--- src/rtl/btn_evt_pkg.sv ---
// Shared types for the front-panel button event controller:
// event codes, per-button FSM states and a counter-width helper.
package btn_evt_pkg;

  localparam int CODE_W = 2;

  typedef enum logic [CODE_W-1:0] {
    EVT_PRESS   = 2'd0,
    EVT_RELEASE = 2'd1,
    EVT_LONG    = 2'd2,
    EVT_REPEAT  = 2'd3
  } evt_code_t;

  typedef enum logic [1:0] {
    ST_IDLE = 2'd0,
    ST_HELD = 2'd1,
    ST_RPT  = 2'd2
  } btn_state_t;

  // Hold counter must reach the larger of the two tick limits.
  function automatic int cnt_width(input int long_ticks, input int repeat_ticks);
    int m;
    m = (long_ticks > repeat_ticks) ? long_ticks : repeat_ticks;
    return $clog2(m) + 1;
  endfunction

endpackage

--- src/rtl/button_event_ctrl_if.sv ---
// Event output channel of the button controller.
// Handshake: the event {evt_btn, evt_code} transfers on a rising edge where
// evt_valid && evt_ready; while evt_valid is high and evt_ready low the
// producer holds evt_btn/evt_code stable, and evt_valid never drops without a transfer.
interface button_event_ctrl_if #(
  parameter int N_BTN = 4
);
  import btn_evt_pkg::*;

  localparam int IDX_W = (N_BTN > 1) ? $clog2(N_BTN) : 1;

  logic              evt_valid;
  logic              evt_ready;
  logic [IDX_W-1:0]  evt_btn;
  logic [CODE_W-1:0] evt_code;

  modport master (output evt_valid, output evt_btn, output evt_code, input evt_ready);
  modport slave  (input evt_valid, input evt_btn, input evt_code, output evt_ready);

endinterface

--- src/rtl/btn_evt_fifo.sv ---
// Show-ahead synchronous FIFO; a push into a full FIFO is accepted only
// when a pop happens in the same cycle.
module btn_evt_fifo #(
  parameter int WIDTH = 4,
  parameter int DEPTH = 4
) (
  input  logic                   clk,
  input  logic                   rst_n,
  input  logic                   push,
  input  logic [WIDTH-1:0]       push_data,
  input  logic                   pop,
  output logic [WIDTH-1:0]       pop_data,
  output logic                   full,
  output logic                   empty,
  output logic [$clog2(DEPTH):0] count
);

  localparam int PW = $clog2(DEPTH);
  localparam logic [PW:0] FULL_CNT = (PW+1)'(DEPTH);

  logic [WIDTH-1:0] mem [DEPTH];
  logic [PW-1:0]    wr_ptr;
  logic [PW-1:0]    rd_ptr;
  logic             do_push;
  logic             do_pop;

  assign empty    = (count == '0);
  assign full     = (count == FULL_CNT);
  assign do_pop   = pop && !empty;
  assign do_push  = push && (!full || do_pop);
  assign pop_data = mem[rd_ptr];

  always_ff @(posedge clk) begin
    if (do_push) mem[wr_ptr] <= push_data;
  end

  always_ff @(posedge clk) begin
    if (!rst_n) begin
      wr_ptr <= '0;
      rd_ptr <= '0;
      count  <= '0;
    end else begin
      if (do_push) wr_ptr <= wr_ptr + 1'b1;
      if (do_pop)  rd_ptr <= rd_ptr + 1'b1;
      case ({do_push, do_pop})
        2'b10:   count <= count + 1'b1;
        2'b01:   count <= count - 1'b1;
        default: count <= count;
      endcase
    end
  end

endmodule

--- src/rtl/button_event_ctrl.sv ---
// Turns debounced press/release pulses into PRESS/RELEASE/LONG/REPEAT events,
// arbitrates them round-robin into one event FIFO drained over a valid/ready channel.
module button_event_ctrl
  import btn_evt_pkg::*;
#(
  parameter int N_BTN        = 4,
  parameter int TICK_DIV     = 50000,
  parameter int LONG_TICKS   = 500,
  parameter int REPEAT_TICKS = 100,
  parameter int FIFO_DEPTH   = 4
) (
  input  logic                  CLK,
  input  logic                  RESET_N,
  input  logic [N_BTN-1:0]      btn_press,
  input  logic [N_BTN-1:0]      btn_release,
  button_event_ctrl_if.master   evt,
  output logic                  overflow,
  input  logic                  clear_ovf,
  output logic [N_BTN-1:0][1:0] dbg_state
);

  localparam int IDX_W = (N_BTN > 1) ? $clog2(N_BTN) : 1;
  localparam int TW    = (TICK_DIV > 1) ? $clog2(TICK_DIV) : 1;
  localparam int CNT_W = cnt_width(LONG_TICKS, REPEAT_TICKS);
  localparam int FW    = IDX_W + CODE_W;
  localparam logic [TW-1:0]    TICK_LAST = TW'(TICK_DIV - 1);
  localparam logic [CNT_W-1:0] LONG_CNT  = CNT_W'(LONG_TICKS);
  localparam logic [CNT_W-1:0] RPT_CNT   = CNT_W'(REPEAT_TICKS);
  localparam logic [IDX_W-1:0] LAST_IDX  = IDX_W'(N_BTN - 1);

  // Free-running prescaler shared by all buttons.
  logic [TW-1:0] tick_cnt_q;
  logic          tick;

  assign tick = (tick_cnt_q == TICK_LAST);

  always_ff @(posedge CLK) begin
    if (!RESET_N)  tick_cnt_q <= '0;
    else if (tick) tick_cnt_q <= '0;
    else           tick_cnt_q <= tick_cnt_q + 1'b1;
  end

  logic [N_BTN-1:0] emit;
  evt_code_t        emit_code [N_BTN];

  for (genvar g = 0; g < N_BTN; g++) begin : g_btn
    btn_state_t       state_q, state_d;
    logic [CNT_W-1:0] cnt_q, cnt_d, cnt_inc;
    logic             emit_l;
    evt_code_t        code_l;

    assign cnt_inc = cnt_q + 1'b1;

    always_ff @(posedge CLK) begin
      if (!RESET_N) begin
        state_q <= ST_IDLE;
        cnt_q   <= '0;
      end else begin
        state_q <= state_d;
        cnt_q   <= cnt_d;
      end
    end

    // Release outranks a tick that would complete LONG/REPEAT in the same cycle.
    always_comb begin
      state_d = state_q;
      cnt_d   = cnt_q;
      emit_l  = 1'b0;
      code_l  = EVT_PRESS;
      case (state_q)
        ST_IDLE: begin
          if (btn_press[g] && !btn_release[g]) begin
            state_d = ST_HELD;
            cnt_d   = '0;
            emit_l  = 1'b1;
            code_l  = EVT_PRESS;
          end
        end
        ST_HELD, ST_RPT: begin
          if (btn_release[g]) begin
            state_d = ST_IDLE;
            cnt_d   = '0;
            emit_l  = 1'b1;
            code_l  = EVT_RELEASE;
          end else if (tick) begin
            cnt_d = cnt_inc;
            if (state_q == ST_HELD && cnt_inc == LONG_CNT) begin
              state_d = ST_RPT;
              cnt_d   = '0;
              emit_l  = 1'b1;
              code_l  = EVT_LONG;
            end else if (state_q == ST_RPT && cnt_inc == RPT_CNT) begin
              cnt_d  = '0;
              emit_l = 1'b1;
              code_l = EVT_REPEAT;
            end
          end
        end
        default: state_d = ST_IDLE;
      endcase
    end

    assign emit[g]      = emit_l;
    assign emit_code[g] = code_l;
    assign dbg_state[g] = state_q;
  end

  // Pending slots and round-robin arbiter.
  logic [N_BTN-1:0] slot_vld_q, slot_vld_d;
  evt_code_t        slot_code_q [N_BTN];
  evt_code_t        slot_code_d [N_BTN];
  logic [IDX_W-1:0] rr_q;
  logic             grant_vld;
  logic [IDX_W-1:0] grant_idx;
  logic [N_BTN-1:0] grant_oh;
  logic             ovf_set;

  logic                       fifo_full, fifo_empty, fifo_pop, push_ok;
  logic [FW-1:0]              fifo_head;
  logic [$clog2(FIFO_DEPTH):0] fifo_count;

  assign fifo_pop = !fifo_empty && evt.evt_ready;
  assign push_ok  = !fifo_full || fifo_pop;

  always_comb begin
    int j;
    j         = 0;
    grant_vld = 1'b0;
    grant_idx = '0;
    grant_oh  = '0;
    for (int k = 0; k < N_BTN; k++) begin
      j = int'(rr_q) + k;
      if (j >= N_BTN) j = j - N_BTN;
      if (!grant_vld && push_ok && slot_vld_q[j]) begin
        grant_vld   = 1'b1;
        grant_idx   = IDX_W'(j);
        grant_oh[j] = 1'b1;
      end
    end
  end

  // A granted slot can take a new event in the same cycle; otherwise a busy slot drops it,
  // except that RELEASE replaces a waiting REPEAT.
  always_comb begin
    slot_vld_d  = slot_vld_q;
    slot_code_d = slot_code_q;
    ovf_set     = 1'b0;
    for (int i = 0; i < N_BTN; i++) begin
      if (grant_oh[i]) slot_vld_d[i] = 1'b0;
      if (emit[i]) begin
        if (!slot_vld_q[i] || grant_oh[i]) begin
          slot_vld_d[i]  = 1'b1;
          slot_code_d[i] = emit_code[i];
        end else begin
          ovf_set = 1'b1;
          if (emit_code[i] == EVT_RELEASE && slot_code_q[i] == EVT_REPEAT)
            slot_code_d[i] = EVT_RELEASE;
        end
      end
    end
  end

  always_ff @(posedge CLK) begin
    if (!RESET_N) begin
      slot_vld_q <= '0;
      for (int i = 0; i < N_BTN; i++) slot_code_q[i] <= EVT_PRESS;
      rr_q     <= '0;
      overflow <= 1'b0;
    end else begin
      slot_vld_q  <= slot_vld_d;
      slot_code_q <= slot_code_d;
      if (grant_vld) rr_q <= (grant_idx == LAST_IDX) ? '0 : grant_idx + 1'b1;
      if (ovf_set)        overflow <= 1'b1;
      else if (clear_ovf) overflow <= 1'b0;
    end
  end

  btn_evt_fifo #(
    .WIDTH (FW),
    .DEPTH (FIFO_DEPTH)
  ) u_fifo (
    .clk       (CLK),
    .rst_n     (RESET_N),
    .push      (grant_vld),
    .push_data ({grant_idx, slot_code_q[grant_idx]}),
    .pop       (fifo_pop),
    .pop_data  (fifo_head),
    .full      (fifo_full),
    .empty     (fifo_empty),
    .count     (fifo_count)
  );

  assign evt.evt_valid = (fifo_count != '0);
  assign evt.evt_btn   = fifo_empty ? '0 : fifo_head[FW-1:CODE_W];
  assign evt.evt_code  = fifo_empty ? '0 : fifo_head[CODE_W-1:0];

endmodule

--- src/flat_wrapper.sv ---
// flat-port wrapper written by rule: the top's interface ports become plain ports
module button_event_ctrl_flat import btn_evt_pkg::*;
#(
  parameter int N_BTN        = 4,
  parameter int TICK_DIV     = 50000,
  parameter int LONG_TICKS   = 500,
  parameter int REPEAT_TICKS = 100,
  parameter int FIFO_DEPTH   = 4
)
  (CLK, RESET_N, btn_press, btn_release, overflow, clear_ovf, dbg_state, evt_evt_valid, evt_evt_btn, evt_evt_code, evt_evt_ready);
  button_event_ctrl_if #(.N_BTN(N_BTN)) evt_i ();
  input  logic CLK;
  input  logic RESET_N;
  input  logic [N_BTN-1:0] btn_press;
  input  logic [N_BTN-1:0] btn_release;
  output logic overflow;
  input  logic clear_ovf;
  output logic [N_BTN-1:0][1:0] dbg_state;
  output wire logic [$bits(evt_i.evt_valid)-1:0] evt_evt_valid;
  output wire logic [$bits(evt_i.evt_btn)-1:0] evt_evt_btn;
  output wire logic [$bits(evt_i.evt_code)-1:0] evt_evt_code;
  input wire logic [$bits(evt_i.evt_ready)-1:0] evt_evt_ready;
  assign evt_evt_valid = evt_i.evt_valid;
  assign evt_evt_btn = evt_i.evt_btn;
  assign evt_evt_code = evt_i.evt_code;
  assign evt_i.evt_ready = evt_evt_ready;
  button_event_ctrl #(.N_BTN(N_BTN), .TICK_DIV(TICK_DIV), .LONG_TICKS(LONG_TICKS), .REPEAT_TICKS(REPEAT_TICKS), .FIFO_DEPTH(FIFO_DEPTH)) u_core (.CLK(CLK), .RESET_N(RESET_N), .btn_press(btn_press), .btn_release(btn_release), .evt(evt_i), .overflow(overflow), .clear_ovf(clear_ovf), .dbg_state(dbg_state));
endmodule
--- config.mk ---
export PLATFORM = ihp-sg13g2
export DESIGN_NAME = button_event_ctrl_flat
export DESIGN_NICKNAME = d
export VERILOG_FILES = /design/src/rtl/btn_evt_pkg.sv /design/src/rtl/button_event_ctrl_if.sv /design/src/rtl/btn_evt_fifo.sv /design/src/rtl/button_event_ctrl.sv /design/src/flat_wrapper.sv
export SDC_FILE = /design/constraint.sdc
export NUM_CORES = 1
export LEC_CHECK = 0
export BUFFER_PORTS_ARGS = -buffer_cell sg13g2_buf_4
export CORE_MARGIN = 20
export CORE_UTILIZATION = 60
export DETAILED_ROUTE_END_ITERATION = 8
export PLACE_DENSITY = 0.86
export SLEW_MARGIN = 10
export SYNTH_ARGS = -nofsm -noshare
export SYNTH_HDL_FRONTEND = slang
export SYNTH_SLANG_ARGS = --single-unit
--- constraint.sdc ---
create_clock -name CLK -period 2.2 [get_ports CLK]
set_input_delay 0.11 -clock CLK [delete_from_list [all_inputs] [get_ports CLK]]
set_output_delay 0.11 -clock CLK [all_outputs]
set_load 0.02 [all_outputs]
After elaboration in Yosys (flattened, before gate mapping) --
Memory sizes are Yosys's and may differ from the RTL's. A register that Yosys moved wholly into a read port is not among the register bits. Cells that the tools add are included.
Storage, ports and cells: bits of input ports 12, register bits after elaboration 86, bits in writable memories 16, word-level logic and storage cells 343, memories 1
Memory list:
- u_core.u_fifo.mem | depth 4, bits a word 4, rd ports 1, clocked after Yosys merged registers in 1, write ports 1, line btn_evt_fifo.sv:21 | logic [WIDTH-1:0] mem [DEPTH];
Cells by class: bitwise logic cells 5, equality and inequality tests 41, mux-type cells 165, add/sub/neg operators 17, order comparisons 13, reductions and logical operators 82
Operator list (count):
- $mux W10 | 20
- $ge A32 B1 Y1 const B | 4
- $lt A32 B4 Y1 const B | 4
- $mux W32 | 4
- $mux W2 | 55
- $ge A32 B4 Y1 const B | 3
- $sub A32 B4 Y32 const B | 3
- $pmux W10 S2 | 4
- $mux W1 | 60
- $add A10 B1 Y10 const B | 4
- $eq A10 B7 Y1 const B | 4
- $eq A10 B9 Y1 const B | 4
- $logic_and A1 B1 Y1 | 30
- $ne A3 B2 Y1 const B | 8
- $reduce_and A3 Y1 | 8
- $eq A2 B2 Y1 const B | 10
- $reduce_bool A2 Y1 | 10
- $eq A2 B1 Y1 const B | 9
- $add A16 B1 Y16 const B | 1
- $eq A16 B16 Y1 const B | 1
- $mux W4 | 4
- $pmux W2 S2 | 4
- $logic_not A1 Y1 | 13
- $or A4 B4 Y4 | 3
- other kinds (23) | 53

Longest topological paths before layout --
Gate-level depths: netlist of run 1.
depth after elaboration 29, gate-level depth with buffers 12, mapped depth without buffers 8

Hierarchy --
From an unflattened synthesis of run 1, not the netlist that was laid out.
Second synthesis, totals: cells, all modules 807, area total of the unflattened synthesis 12121.7 um^2
By module, submodules not included:
- button_event_ctrl | cells an instance 710, instances 1, seq. area each 3870.1 um^2, area each 9911.8 um^2
- btn_evt_fifo | cells an instance 97, instances 1, seq. area each 1224.7 um^2, area each 2209.9 um^2

Least setup slack after synthesis of run 1 --
Ideal clock, no wire load.
path kind register to register, from register u_core.tick_cnt_q[0], to register u_core.g_btn[0].cnt_q[6], buffers on the path 4, period minus slack after synthesis 1.582 ns, data required time 2.080 ns, data arrival time 1.462 ns, path slack 0.618 ns, cell stages (with the launch flop) 13, path through dfrbpq_1 > and4_1 > buf_2 > and3_1 > buf_2 > and2_1 > buf_4 > o21ai_1 > a221oi_1 > buf_4 > nand4_1 > xor2_1 > nor2_2
On the way: word-level cells in the longest chain between the ends 3
Ends and longest elaborated chain:
- start, declared | line button_event_ctrl.sv:32 | logic [TW-1:0] tick_cnt_q;
- start signal, assigned | line button_event_ctrl.sv:40 | else tick_cnt_q <= tick_cnt_q + 1'b1;
- $eq A16 B16 Y1 | line button_event_ctrl.sv:35 | assign tick = (tick_cnt_q == TICK_LAST);
- $ne A3 B2 Y1 (no source line)
- $reduce_and A3 Y1 (no source line)
- end signal, assigned | line button_event_ctrl.sv:60 | cnt_q <= cnt_d;
- end, declared | line button_event_ctrl.sv:48 | logic [CNT_W-1:0] cnt_q, cnt_d, cnt_inc;
No other way between the ends. A chain may end at the register's enable or synchronous reset.

Worst setup path after layout of run 1 --
from register u_core.tick_cnt_q[0], to register u_core.g_btn[0].cnt_q[3]
Same word-level chain as after synthesis.

==> impl_results.md, run 1 <==
- Outcome: complete, but fails checks
- Failing checks: fanout limit
- RSZ-0062 raised after global routing: false
- #FFs+latches synth: about 100
- Layout cell share with drive strength beyond 1: between 5 and 6%
- Critical Path AT: between 2000 and 2500 ps
- Slew Limit Fails: 0
- Largest net degree at the start of global routing: 17
- Setup-failing EPs final: 0
- Avg Synthesized Cell Area: roughly 15 um^2
- Well Taps: 0
- LEAKAGE: approximately 400 nW
- Fill cells: between 800 and 900
- GRT Resource Usage Total: roughly 8.8%
- Power Dens Cells: between 300 and 400 nW/um^2
- Final core utilization: 70.6%
- Max Cap Violations: 0
- Fin crit period: 1920 ps
- Length in cells of the worst reg-to-reg path: 9
- Ys Warns: 1
- First-pass GRT wire length: between 30,000 and 40,000 um
- Area occupied by multi-input gates: around 5800 um^2
- Starting DRT DRC Count: 314
- CP Max Fanout: 8
- Vias post-DR: 5,641
- Antenna cells: 0
- Post-Syn Area: approximately 12,000 um^2
- Metal4 WL: 906 um
- WS Path Type: register to register
- Slowest CP cell: and4_1
- Placed wire-length estimate: between 15,000 and 20,000 um
- Final Cycle Share: just under 90%
- R2R setup slack: around 280 ps
- Layout Skew: 7.17 ps
- Clk root buf: buf_4
- Final hold violation count: 0
- Crit path largest cell delay: about 260 ps
- Pre-antenna DRT Iters: 4
- Total CTS buffers: 17
- Metal2 WL: about 11,000 um
- DRT Wirelength: roughly 20,000 um
- Max-fanout violation count: 1
- Slew @ Worst Pin: around 480 ps
- Setup TNS: 0 ps
- Crit Reg-Reg Startpoint: u_core.tick_cnt_q[0]
- CP delay by family, top: simple AND/OR/NAND/NOR gates
- DR DRC count: 0
- CTS tree: done
- Worst Setup End Kind: register
- R2R Path End: u_core.g_btn[0].cnt_q[3]
- CP startpoint kind: register
- Die footprint: approximately 32,000 um^2
- Vias in the first global route: about 5,600
- Hold path startpoint: btn_press[0]
- Routed Antenna Nets: 0
- Layout Nets: approximately 900
- Area Growth Syn to Fin: 12.1%
- Min-Delay Path Depth: 4
- Worst Hold Class: primary input to register
- Synth cell types: 34
- CP Buf/Inv Count: 1
- Starting density of the core: around 63%
- H-Tree Depth: 4
- Port buffer count: 25
- Wire length per cell: 22.5 um
- Most frequent cells in the layout: dfrbpq_1 (104), tiehi (104), nor2_1 (92)
- Core ar.: around 18,000 um^2
- Cells after synthesis: roughly 770
- Slew margin rel.: between 80% and 90%
- Clock buffer depth: 2
- Height of the die: ~180 um
- DR vias/cell: approximately 6.3
- CTS sink cnt: ~100
- Die span in x: 179 um
- Clk Latency, worst-skew pair: ~340 ps
- I/O pin total: 26
- Max rail drop VDD: approximately 5.1 mV
- Storage cell area: 5090 um^2
- Rows: 35
- Postcts setup bufs: 0
- DP Cell Count: between 800 and 900
- Clk pin slew, worst setup/hold paths: 40 ps
- Antenna violations before repair: 0
- Hold EP: u_core.g_btn[0].state_q[0]
- Worst endpoint required time: between 2000 and 2500 ps
- Total grt overflow: 0
- Dominant synthesized flop cell: dfrbpq_1
- Resized Gates After CTS: 0
- Critical path cell sequence: and4_1 -> and3_1 -> and2_1 -> o21ai_1 -> a221oi_1 -> buf_1 -> nand2_2 -> or3_1 -> a21oi_1
- Share of the yosys chip area belonging to registers: roughly 44%
- F_max: approximately 520 MHz
- Metal3 WL: approximately 8000 um
- Layout Cells excl Fill: between 800 and 900
- Gp weighted congestion: 0.474
==> through the flow <==
step	hold slack (ps)	total power, mW	area, um^2	worst slack (ps)
global placement	285	3.30	12400	459
floorplan	223	3.20	12300	618
finish	28.9	4.35	12900	277
detailed placement	299	3.33	12400	313
CTS	15.9	4.36	12900	297
global route	12.2	4.50	12900	163
==> worst min-delay path, stage by stage <==
cell and delay (ps):
buf_4 60, nor2b_1 70, a21oi_1 50, nor3_1 40
==> cell type report <==
cell class	count	share of cell area [%]
Tie cell	104	5.85
Sequential cell	104	39.5
Timing Repair Buffer	57	4.89
Multi-Input combinational cell	574	45.0
Clock inverter	8	0.337
Clock buffer	17	3.04
Inverter	33	1.39
==> worst max path at each step <==
stage,from,to,slack (ps),cells after the start
5_1_grt,u_core.tick_cnt_q[13],u_core.g_btn[2].cnt_q[2],160,9
3_3_place_gp,u_core.tick_cnt_q[0],u_core.g_btn[0].cnt_q[3],460,9
3_5_place_dp,u_core.tick_cnt_q[0],u_core.g_btn[0].cnt_q[3],310,9
6_report,u_core.tick_cnt_q[0],u_core.g_btn[0].cnt_q[3],280,9
4_1_cts,u_core.tick_cnt_q[0],u_core.g_btn[0].cnt_q[3],300,9
2_1_floorplan,u_core.tick_cnt_q[0],u_core.g_btn[0].cnt_q[6],620,12
==> per-layer routing <==
layer | part of all wire (%) | up-vias | track usage (%)
Metal4 | 4.5 | 2 | 0.200
Metal5 | 0.030 | - | 0
Metal1 | - | 2872 | -
Metal3 | 40 | 210 | 12.9
Metal2 | 56 | 2557 | 23.5
==> kinds of logic after synthesis <==
group	count (synthesis)	synth area share, %
muxes	26	5.14
buffers and inverters	86	5.26
DFF	104	44.2
xor gates and xnor gates	26	3.28
AOI/OAI and AO/OA	162	13.7
and+or+nand+nor	360	28.3
other	1	0.0630
==> synthesized netlist by cell type (5+ instances only) <==
master / number / area [um^2]
buf_1: 39 / 283
a221oi_1: 8 / 116
nand4_1: 13 / 142
a21o_1: 16 / 203
mux2_1: 20 / 363
nor2_1: 92 / 668
and3_1: 7 / 88.9
and2_1: 23 / 209
or2_1: 15 / 136
xor2_1: 12 / 174
mux4_1: 6 / 229
a21oi_1: 74 / 671
or3_1: 8 / 102
nand3b_1: 16 / 203
xnor2_1: 14 / 203
o21ai_1: 59 / 535
nor4_1: 16 / 174
nor3_1: 22 / 200
nand2b_1: 26 / 236
nor2b_1: 27 / 245
buf_2: 11 / 99.8
a22oi_1: 5 / 54.2
nand3_1: 22 / 200
dfrbpq_1: 104 / 5090
inv_1: 33 / 180
nand2_1: 56 / 406
or4_1: 6 / 87.1
and4_1: 5 / 72.6
==> registers in the layout (all words and copies together), names as in the netlist, named ones only <==
register and count:
u_core.g_btn.cnt_q 40, u_core.tick_cnt_q 16, u_core.u_fifo.mem 16, u_core.g_btn.state_q 8, u_core.slot_code_q 8, u_core.slot_vld_q 4, u_core.u_fifo.count 3, u_core.rr_q 2
u_core.u_fifo.rd_ptr 2, u_core.u_fifo.wr_ptr 2, u_core.overflow 1
==> timing repair <==
action | 4_1_cts | 5_1_grt
endpoints found under the setup margin | 0 | 0
hold buffers | 4 | 0
endpoints found under the hold margin | 6 | 0
==> power breakdown <==
group	internal, mW	switching (mW)
sequential	2.74	0.0702
combinational	0.249	0.256
clock	0.560	0.476
total	3.55	0.802
No activity file was read; power rests on OpenSTA's default activity.
==> inputs of run 2 (changes only) <==
--- a/config.mk
+++ b/config.mk
@@ -7,9 +7,9 @@
 export LEC_CHECK = 0
 export BUFFER_PORTS_ARGS = -buffer_cell sg13g2_buf_4
 export CORE_MARGIN = 20
-export CORE_UTILIZATION = 60
+export CORE_UTILIZATION = 56
 export DETAILED_ROUTE_END_ITERATION = 8
-export PLACE_DENSITY = 0.86
+export PLACE_DENSITY = 0.84
 export SLEW_MARGIN = 10
 export SYNTH_ARGS = -nofsm -noshare
 export SYNTH_HDL_FRONTEND = slang
==> constraint.sdc (replaced) <==
create_clock -name CLK -period 1.6 [get_ports CLK]
set_input_delay 0.08 -clock CLK [delete_from_list [all_inputs] [get_ports CLK]]
set_output_delay 0.08 -clock CLK [all_outputs]
set_load 0.02 [all_outputs]
==> impl_results.md, run 2 (synthesized netlist as in run 1, its figures left out) <==
- Outcome: complete, but fails checks
- Failing checks: fanout limit
- Most frequent cells in the layout: tiehi (104), dfrbpq_1 (99), nor2_1 (90)
- Comb pwr share: 10.5%
- Vias post-DR: 5,715
- Length in cells of the worst reg-to-reg path: 10
- Slew Limit Fails: 0
- Switching Share: between 10% and 20%
- Layout Nets: roughly 960
- Total CTS buffers: 17
- R2R setup slack: approximately 48 ps
- Area Growth Syn to Fin: 19.7%
- Setup-failing EPs final: 0
- Die footprint: around 34,000 um^2
- Total grt overflow: 0
- Leading registers by flop count: u_core.g_btn.cnt_q (40), u_core.tick_cnt_q (16), u_core.u_fifo.mem (16)
- Metal2 Usage GRT: 21.7%
- Routing usage on Metal3: around 12%
- First-pass GRT wire length: between 30,000 and 40,000 um
- Port buffer count: 25
- Internal power: approximately 5.7 mW
- Net switching power: between 1 and 1.5 mW
- Layout Skew: 6.83 ps
- RSZ-0062 raised after global routing: true
- CP Max Fanout: 6
- Starting DRT DRC Count: 429
- CTS tree: done
- Slew @ Worst Pin: roughly 320 ps
- GRT busiest layer: Metal2
- Largest net degree at the start of global routing: 17
- Reg with most FFs: u_core.g_btn.cnt_q
- Clk Latency, worst-skew pair: between 200 and 300 ps
- Slew margin rel.: 87.3%
- Gp weighted congestion: 0.467
- LEAKAGE: 465 nW
- CP startpoint: u_core.tick_cnt_q[2]
- Worst endpoint required time: around 1800 ps
- Worst Hold Class: primary input to register
- Dpl cell area: around 13,000 um^2
- Max Cap Violations: 0
- I/O pin total: 26
- Pre-antenna DRT Iters: 5
- Metal4 Resource Use GR: less than 1%
- Final worst-path setup slack: approximately 48 ps
- Routed Antenna Nets: 0
- Placed wire-length estimate: 15,000 um
- Crit Reg-Reg Startpoint: u_core.tick_cnt_q[2]
- Core ar.: about 20,000 um^2
- Worst Setup End Kind: register
- GRT Resource Usage Total: just over 8%
- DR vias/cell: 6.02
- H-Tree Depth: 4
- Max reg flops: 40
- Design Area, Final: ~14,000 um^2
- Vias in the first global route: between 5,000 and 6,000
- Pre-CTS setup slack: ~14 ps
- Max rail drop VDD: 14.8 mV
- Height of the die: roughly 180 um
- Sequential Power Share: 56.4%
- Antenna cells: 0
- CP startpoint kind: register
- DR DRC count: 0
- Well Taps: 0
- Final Cycle Share: around 97%
- Antenna violations before repair: 0
- CTS sink cnt: approximately 100
- Clk pin slew, worst setup/hold paths: approximately 30 ps
- Critical Path AT: ~1700 ps
- Setup TNS: 0 ps
- Clock power frac: 33.1%
- Clk root buf: buf_8
- Final hold violation count: 0
- Fin crit period: 1550 ps
- Power Dens Cells: ~500 nW/um^2
- Max-fanout violation count: 1
- Commonest non-fill, non-tap cell in the layout: tiehi
- Critical Path Sink: u_core.g_btn[0].cnt_q[7]
- Layout cell share with drive strength beyond 1: about 8.5%
- Rows: 37
- Starting density of the core: between 50 and 60%
- DRT Wirelength: slightly above 20,000 um
- Clock buffer depth: 2
- R2R Path End: u_core.g_btn[0].cnt_q[7]
- Die span in x: ~180 um
- Wire length per cell: about 21 um
- F_max: approximately 640 MHz
- WS Path Type: register to register
- Total Power: just under 7 mW
## run 2: cell count changes in the layout (fill, tap and decap cells not counted), sizes merged
cell / change
dlygate4sd3: +1
buf: +51
## run 2: worst min-delay path by stage
stage                               from                          to  slack, ps  cells past startpoint
after global placement           RESET_N    u_core.g_btn[3].cnt_q[6]        270                      3
after floorplan             btn_press[2]  u_core.g_btn[2].state_q[0]        190                      2
final                     btn_release[2]  u_core.g_btn[2].state_q[1]         60                      4
after CTS                 btn_release[2]  u_core.g_btn[2].state_q[1]         50                      4
after global routing      btn_release[2]  u_core.g_btn[2].state_q[1]         50                      4
after detailed placement    btn_press[2]  u_core.g_btn[2].state_q[0]        280                      3
## run 2: final cells by class
class	count	area, um^2
clock buffer	17	749
fill	953	6220
sequential	104	5100
clock inverter	8	43.5
multi-input combinational	574	5870
timing repair buffer	109	1090
tie	104	755
inverter	33	180
## run 2: layer usage
| metal | routed length [um] | vias to the layer above |
|---|---|---|
| Metal2 | 11200 | 2530 |
| Metal5 | 16 | - |
| Metal1 | - | 2988 |
| Metal3 | 8050 | 195 |
| Metal4 | 1000 | 2 |
## run 2: critical path, cell delays in order, from the launching register on
cell	delay, ps
dfrbpq_1	200
and4_1	210
and3_1	140
buf_2	100
nand2_2	70
buf_4	100
a21o_1	110
a21o_1	160
nor2_1	130
nand3b_1	120
a21oi_1	90
## run 2: timing repair
action | in CTS | in global routing
pin swaps | 0 | 16
hold buffers | 5 | 0
endpoints found under the hold margin | 7 | 0
gates resized for setup | 2 | 28
setup buffers | 0 | 21
endpoints found under the setup margin | 5 | 50
## run 2: per-stage QoR
step,hold slack [ps],utilization [%],cells
floorplan,193,-,868
global placement,271,63.1,898
detailed placement,281,63.1,898
CTS,50.2,67.5,928
global route,48.5,68.9,949
finish,59.2,68.9,949
## run 2: power groups by stage
stage / clock network [mW] / registers [mW] / logic (mW)
after floorplan: 0 / 3.86 / 0.542
after global placement: 0 / 3.90 / 0.663
after detailed placement: 0 / 3.91 / 0.678
after CTS: 2.32 / 3.87 / 0.694
after global routing: 2.40 / 3.89 / 0.791
final: 2.28 / 3.88 / 0.724
